File: config.mk
export PLATFORM = ihp-sg13g2
export DESIGN_NAME = carry_lookahead_adder
export DESIGN_NICKNAME = d
export VERILOG_FILES = /design/src/rtl/cla_pkg.sv /design/src/rtl/cla_group4.sv /design/src/rtl/carry_lookahead_adder.sv
export SDC_FILE = /design/constraint.sdc
export NUM_CORES = 1
export LEC_CHECK = 0
export ABC_AREA = 0
export BUFFER_PORTS_ARGS = -buffer_cell sg13g2_buf_2
export CORE_AREA = 18 18 81 84
export DETAILED_ROUTE_END_ITERATION = 8
export DIE_AREA = 0 0 99 102
export SLEW_MARGIN = 20
export SYNTH_ARGS = -nofsm -noshare
export SYNTH_HDL_FRONTEND = slang
export SYNTH_SLANG_ARGS = --single-unit
export TNS_END_PERCENT = 5
File: constraint.sdc
create_clock -name clk -period 0.81 [get_ports clk]
set_input_delay 0.1215 -clock clk [delete_from_list [all_inputs] [get_ports clk]]
set_output_delay 0.1215 -clock clk [all_outputs]
set_load 0.03 [all_outputs]
File: src/rtl/cla_pkg.sv
// Shared constants and types for the carry-lookahead adder.
// The lookahead is organised as 4-bit groups joined by a second-level carry unit.
package cla_pkg;

  localparam int CLA_GROUP_W       = 4;
  localparam int CLA_DEFAULT_WIDTH = 4;

  // Group generate/propagate pair handed from each slice to the second level.
  typedef struct packed {
    logic g;
    logic p;
  } gp_t;

endpackage : cla_pkg

File: src/rtl/cla_group4.sv
// 4-bit carry-lookahead slice: two-level internal carries, group G/P for the next level.
// Group G and P depend only on a and b, so they never wait on cin.
module cla_group4
  import cla_pkg::*;
(
  input  logic [CLA_GROUP_W-1:0] a,
  input  logic [CLA_GROUP_W-1:0] b,
  input  logic                   cin,
  output logic [CLA_GROUP_W-1:0] sum,
  output logic                   G,
  output logic                   P
);

  logic [CLA_GROUP_W-1:0] g;
  logic [CLA_GROUP_W-1:0] p;
  logic [CLA_GROUP_W-1:0] c;

  assign g = a & b;
  assign p = a ^ b;

  // Every carry is a flat sum of products of g, p and cin.
  assign c[0] = cin;
  assign c[1] = g[0]
              | (p[0] & cin);
  assign c[2] = g[1]
              | (p[1] & g[0])
              | (p[1] & p[0] & cin);
  assign c[3] = g[2]
              | (p[2] & g[1])
              | (p[2] & p[1] & g[0])
              | (p[2] & p[1] & p[0] & cin);

  assign G = g[3]
           | (p[3] & g[2])
           | (p[3] & p[2] & g[1])
           | (p[3] & p[2] & p[1] & g[0]);
  assign P = &p;

  assign sum = p ^ c;

endmodule : cla_group4

File: src/rtl/carry_lookahead_adder.sv
// Registered WIDTH-bit adder A+B+carryin built from 4-bit lookahead groups and a
// second-level carry unit. Define CLA_OVERFLOW_EN to add the registered signed 'overflow' output.
module carry_lookahead_adder
  import cla_pkg::*;
#(
  parameter int WIDTH = CLA_DEFAULT_WIDTH
) (
  input  logic             clk,
  input  logic             rst,
  output logic [WIDTH-1:0] Y,
  output logic             carryout,
  input  logic [WIDTH-1:0] A,
  input  logic [WIDTH-1:0] B,
  input  logic             carryin
`ifdef CLA_OVERFLOW_EN
  ,
  output logic             overflow
`endif
);

  localparam int NUM_GROUPS = WIDTH / CLA_GROUP_W;

  if ((WIDTH % CLA_GROUP_W) != 0 || WIDTH < CLA_GROUP_W) begin : g_bad_width
    $error("carry_lookahead_adder: WIDTH must be a positive multiple of 4");
  end

  gp_t  [NUM_GROUPS-1:0] gp;
  logic [NUM_GROUPS:0]   group_c;
  logic [WIDTH-1:0]      sum;
  logic                  prod;

  for (genvar j = 0; j < NUM_GROUPS; j++) begin : g_group
    cla_group4 u_group (
      .a   (A[j*CLA_GROUP_W +: CLA_GROUP_W]),
      .b   (B[j*CLA_GROUP_W +: CLA_GROUP_W]),
      .cin (group_c[j]),
      .sum (sum[j*CLA_GROUP_W +: CLA_GROUP_W]),
      .G   (gp[j].g),
      .P   (gp[j].p)
    );
  end

  // Second level: carry into group j is an OR of product terms over lower groups,
  // so no carry waits on another group's carry.
  always_comb begin
    // NOTE: every variable gets a value before any conditional use, so no latch is inferred.
    group_c    = '0;
    prod       = 1'b0;
    group_c[0] = carryin;
    for (int j = 1; j <= NUM_GROUPS; j++) begin
      for (int k = 0; k < j; k++) begin
        prod = gp[k].g;
        for (int m = k + 1; m < j; m++) begin
          prod = prod & gp[m].p;
        end
        group_c[j] = group_c[j] | prod;
      end
      prod = carryin;
      for (int m = 0; m < j; m++) begin
        prod = prod & gp[m].p;
      end
      group_c[j] = group_c[j] | prod;
    end
  end

`ifdef CLA_OVERFLOW_EN
  logic carry_into_msb;

  // sum[msb] = a^b^c_in, so the carry into the MSB falls out of the sum bit.
  assign carry_into_msb = sum[WIDTH-1] ^ A[WIDTH-1] ^ B[WIDTH-1];

  always_ff @(posedge clk or posedge rst) begin
    if (rst) begin
      overflow <= 1'b0;
    end else begin
      overflow <= group_c[NUM_GROUPS] ^ carry_into_msb;
    end
  end
`endif

  always_ff @(posedge clk or posedge rst) begin
    // NOTE: registers use non-blocking assignments so all flops update together at the edge.
    if (rst) begin
      Y        <= '0;
      carryout <= 1'b0;
    end else begin
      Y        <= sum;
      carryout <= group_c[NUM_GROUPS];
    end
  end

endmodule : carry_lookahead_adder

==> run_results.csv, run 1 <==
group,metric,value,unit
status,run_status,"finished, final reports clean",
sta,max_clock_freq,1460,MHz
pwr,switching_share,22.7,%
clock_network,htree_num_levels,1,
route,metal4_routed_length,6,µm
clock_network,ctsLongestPathBuffers,2,
global_routing,maximum_number_of_pins_on_one_net_before_global_route_repair,6,
cells_and_area,final.fill_count,305,
pwr,power.static_leakage,208,nW
synth,seq_area_frac_synth,49.8,%
cells_and_area,ff_latch_area,245,µm²
sta,timing.final.max_slew_violations,0,
sta,fin_crit_sh,84.5,%
hold_path,holdCritPathClass,"input port to flop",
cells_and_area,commonest_cells_after_routing_fill_and_taps_aside,"buf_2, xnor2_1, buf_1",
worst_setup_path,critPathSlowestCell,"o21ai_1",
sta,post-route-worst-setup-slack,125,ps
flow_run,max-cap-violations,0,
cells_and_area,finish.net_count,65,
cells_and_area,drive_above_1_share,35.8,%
synth,postSynthCellCount,28,
route,remaining_drc_errors,0,
worst_setup_path,critical_path.max_stage_delay,140,ps
clock_network,clock-root-buffer,"buf_2",
route,routedLengthmetal2,450,µm
pwr,intPower,521,µW
clock_network,cts.sink_count,5,
worst_setup_path,crit_chain,"buf_2 > o21ai_1 > a21oi_2 > buf_1 > a21oi_1 > o21ai_1",
cells_and_area,n_antenna_cell,0,
sta,setup_viol,0,
route,vias,250,
die,tap-cell-count,0,
synth,syn_nets,39,
synth,yosysUniqueCellTypes,12,
worst_setup_path,cp-end-kind,"flop",
clock_network,post_cts_hold_buffer_count,0,
route,drt_iter0_drc,50,
worst_setup_path,critical_path.max_fanout,4,
die,die_w,99,µm
route,route.final.wire_length,1050,µm
cells_and_area,final_util,17.6,%
route,metal3_wirelength,587,µm
cells_and_area,non_filler_cells_in_the_finished_layout,53,
global_routing,grt_first_pass_wirelength,1680,µm
place,dp_slack,-29.3,ps
global_routing,grt_pass1_vias,301,
worst_setup_path,critical_path_class,"input port to flop",
die,full_die_area,10100,µm²
clock_network,tritoncts.num_buffers,3,
sta,finalCriticalPeriod,685,ps
sta,timing_hold_violations_final,0,
route,via_density_per_instance,4.72,
clock_network,ctsResizeCount,0,
pwr,worst_ir_drop_vdd,1.03,mV
pwr,fin_total_pwr,674,µW
clock_network,post-cts-setup-buffers,0,
place,place_inst,49,
route,postRouteAntennaNets,0,
pwr,p_sw,153,µW
sta,unrepaired_setup_endpoints_after_global_routing,"no",
worst_setup_path,number_of_cells_on_the_critical_path,6,
pwr,p_per_area,957,nW/µm²
clock_network,cts_tree,"done",
sta,totalNegativeSetupSlack,0,ps
die,core,4010,µm²
route,routed_length_per_instance,19.7,µm
place,gp_routability_congestion,0.511,
synth,postSynthRegisterBits,5,
worst_setup_path,cp.arrival,700,ps
hold_path,whs_path_depth,2,
worst_setup_path,timing.critical_path.mode_cell,"o21ai_1",
sta,fanout_violations,0,
worst_setup_path,crit_buf_inv,2,
sta,maxSlewHeadroom,94.6,%
global_routing,antenna_found_initial,0,
pwr,power.share.combinational,23.0,%
die,row_count,17,
place,buffer_ports.inserted,15,
die,starting_density,12.3,%
pwr,sequentialPowerShare,57.1,%
worst_setup_path,cp_top_family,"compound AO/OA/AOI/OAI gates",
synth,netlist_area_before_placement,492,µm²
synth,ys_warn_count,1,
cells_and_area,layout.cells.most_common,"buf_2",
global_routing,grtUsageTotal,1.66,%
die,io_pins,16,
die,fp.dieH,102,µm
cells_and_area,multi_input_gate_area,241,µm²
place,dp_hpwl,917,µm
route,drt_pass1_iterations,4,
synth,post_synth.cell_area_avg,17.6,µm²
global_routing,grt-ovfl-total,0,
cells_and_area,layout-area-overhead-vs-synth,43.2,%
sta,timing_worst_slew_pin_value,136,ps
pwr,power.clock.fraction,19.9,%
worst_setup_path,critical_path_required,830,ps
clock_network,clkTransAtPathRegs,30,ps
worst_setup_path,worst_setup_path_start_kind,"input port",
routing by layer:
metal | track usage [%] | share of wire [%]
Metal2 | 3.67 | 43
Metal3 | 3.01 | 56
Metal4 | 0 | 0.57
Metal5 | 0 | 0
kinds of logic (layout without fill, tap and decap cells):
kind of cell,Yosys count,after routing,synth area share (%)
simple gates,7,7,11.1
xor+xnor,8,8,23.6
compound gates,7,7,14.4
flops,5,5,49.8
buf+inv,1,26,1.11
final timing paths:
kind / start / to / slack [ps]
hold / removal: A[0] / Y[0] / 140
min in group asynchronous: rst / Y[0] / 270
max in group asynchronous: rst / Y[3] / 520
setup / recovery: B[0] / carryout / 130
synthesized netlist by cell type:
cell type,n,share of area (%)
o21ai_1,4,7.4
a21oi_1,1,1.8
inv_1,1,1.1
a22oi_1,1,2.2
or2_1,1,1.8
nor2_1,1,1.5
xor2_1,1,3.0
nand2_1,4,5.9
xnor2_1,7,21
dfrbpq_1,5,50
and2_1,1,1.8
a21oi_2,1,3.0
power by group through the flow:
stage / clock (mW) / sequential (mW) / combinational, mW
floorplan: 0 / 0.427 / 0.0450
global placement: 0 / 0.387 / 0.156
detailed placement: 0 / 0.387 / 0.159
CTS: 0.138 / 0.385 / 0.159
global route: 0.147 / 0.386 / 0.172
finish: 0.134 / 0.385 / 0.155
stage by stage:
step / area (µm²) / hold WS, ps
floorplan: 492 / 205
global route: 704 / 148
finish: 704 / 143
detailed placement: 671 / 298
global placement: 671 / 296
CTS: 704 / 147
final cells by class:
class	count	area share [%]
Clock buffer	3	3.87
Sequential cell	5	34.8
Multi-Input combinational cell	22	34.3
Inverter	1	0.773
Timing Repair Buffer	21	25.5
Clock inverter	1	0.773
flip-flops by register name (all words and copies together) (netlist names):
register,count
carryout,1
Y,4
Note: power is estimated with default switching activity, not from simulation.
==> run 2: changes to the inputs <==
clock period = 0.8 ns   (was 0.81 ns; I/O delays follow)
==> run 2 against run 1 <==
  * Clock power barely moved
  * Combinational power hardly changed
  * Hold slack got worse by 6.3 ps
  * Largest cell class unchanged
==> run_results.csv, run 2 (synthesis gave the netlist of run 1 again) <==
group,metric,value,unit
status,run_status,"finished, final reports clean",
cells_and_area,multi_input_gate_area,241,µm²
place,buffer_ports.inserted,15,
place,gp_routability_congestion,0.510,
worst_setup_path,critical_path_class,"input port to flop",
worst_setup_path,cp.arrival,690,ps
cells_and_area,commonest_cells_after_routing_fill_and_taps_aside,"buf_2, xnor2_1, buf_1",
route,routed_length_per_instance,19.2,µm
global_routing,grt_first_pass_wirelength,1520,µm
sta,setup_viol,0,
place,place_inst,50,
cells_and_area,layout.cells.most_common,"buf_2",
route,postRouteAntennaNets,0,
global_routing,grtUsageTotal,1.60,%
worst_setup_path,worst_setup_path_start_kind,"input port",
cells_and_area,largest_register,"Y",
clock_network,ctsLongestPathBuffers,2,
route,route.final.wire_length,1040,µm
clock_network,htree_num_levels,1,
cells_and_area,layout-area-overhead-vs-synth,44.6,%
worst_setup_path,critical_path_required,820,ps
die,row_count,17,
clock_network,cts.sink_count,5,
clock_network,clock-root-buffer,"buf_2",
pwr,worst_ir_drop_vdd,8.22,mV
sta,unrepaired_setup_endpoints_after_global_routing,"no",
sta,fanout_violations,0,
die,full_die_area,10100,µm²
cells_and_area,final.fill_count,303,
cells_and_area,drive_above_1_share,35.2,%
cells_and_area,n_antenna_cell,0,
flow_run,max-cap-violations,0,
sta,max_clock_freq,1490,MHz
sta,timing_hold_violations_final,0,
sta,maxSlewHeadroom,94.8,%
sta,timing.final.max_slew_violations,0,
cells_and_area,reg.largest.list,"Y: 4 flops, carryout: 1 flops",
global_routing,antenna_found_initial,0,
worst_setup_path,cp-end-kind,"flop",
die,tap-cell-count,0,
route,remaining_drc_errors,0,
die,core,4010,µm²
sta,finalCriticalPeriod,670,ps
route,vias,241,
clock_network,ctsResizeCount,0,
clock_network,tritoncts.num_buffers,3,
die,starting_density,12.3,%
route,via_density_per_instance,4.46,
hold_path,holdCritPathClass,"input port to flop",
cells_and_area,ff_latch_area,245,µm²
global_routing,maximum_number_of_pins_on_one_net_before_global_route_repair,6,
clock_network,cts_tree,"done",
global_routing,grt_pass1_vias,255,
cells_and_area,non_filler_cells_in_the_finished_layout,54,
cells_and_area,number_of_flip_flops_in_the_largest_register,4,
sta,timing_worst_slew_pin_value,131,ps
pwr,p_per_area,962,nW/µm²
clock_network,post_cts_hold_buffer_count,0,
die,fp.dieH,102,µm
route,drt_iter0_drc,19,
clock_network,post-cts-setup-buffers,0,
cells_and_area,finish.net_count,66,
pwr,power.static_leakage,207,nW
sta,fin_crit_sh,83.8,%
place,dp_hpwl,910,µm
global_routing,grt-ovfl-total,0,
sta,totalNegativeSetupSlack,0,ps
die,io_pins,16,
sta,hold_slack,137,ps
worst_setup_path,critical_path.max_fanout,4,
route,drt_pass1_iterations,3,
clock_network,clkTransAtPathRegs,30,ps
die,die_w,99,µm
run 2: worst paths after layout:
check	startpoint	to	slack, ps	cells past startpoint
min in group asynchronous	rst	Y[1]	270	2
max in group asynchronous	rst	carryout	510	2
worst min-delay path	A[0]	Y[0]	140	2
worst max-delay path	B[0]	Y[3]	130	6
run 2: layout make-up:
class                           instances  area share [%]
Sequential cell                         5            34.4
Multi-Input combinational cell         22            33.9
Clock buffer                            3            3.83
Timing Repair Buffer                   22            26.3
Inverter                                1           0.765
Clock inverter                          1           0.765
run 2: routing by layer:
layer   GRT usage, %  vias to the layer above  wire (µm)
Metal2          3.39                       94        464
Metal1             -                      147          -
Metal3          3.01                        0        574
Metal5             0                        -          0
Metal4             0                        0          0
run 2: critical path: stages:
cell     delay [ps]
buf_2            70
o21ai_1         130
a21oi_2         110
o21ai_1         100
nand2_1          80
xnor2_1          90
run 2: power by group:
group          total [mW]  switching (mW)  internal (mW)
Clock               0.137          0.0597         0.0771
Combinational       0.158          0.0903         0.0673
Sequential          0.390         0.00593          0.384
Total               0.684           0.156          0.528
run 2: through the flow:
step                      util [%]  power (mW)  worst slack [ps]  instance area (µm²)
after CTS                     17.7       0.691               131                  711
after global placement        16.9       0.550              5.20                  679
after global routing          17.7       0.719              55.4                  711
after detailed placement      16.9       0.553             -21.1                  679
after floorplan                  -       0.478              79.1                  492
final                         17.7       0.684               130                  711
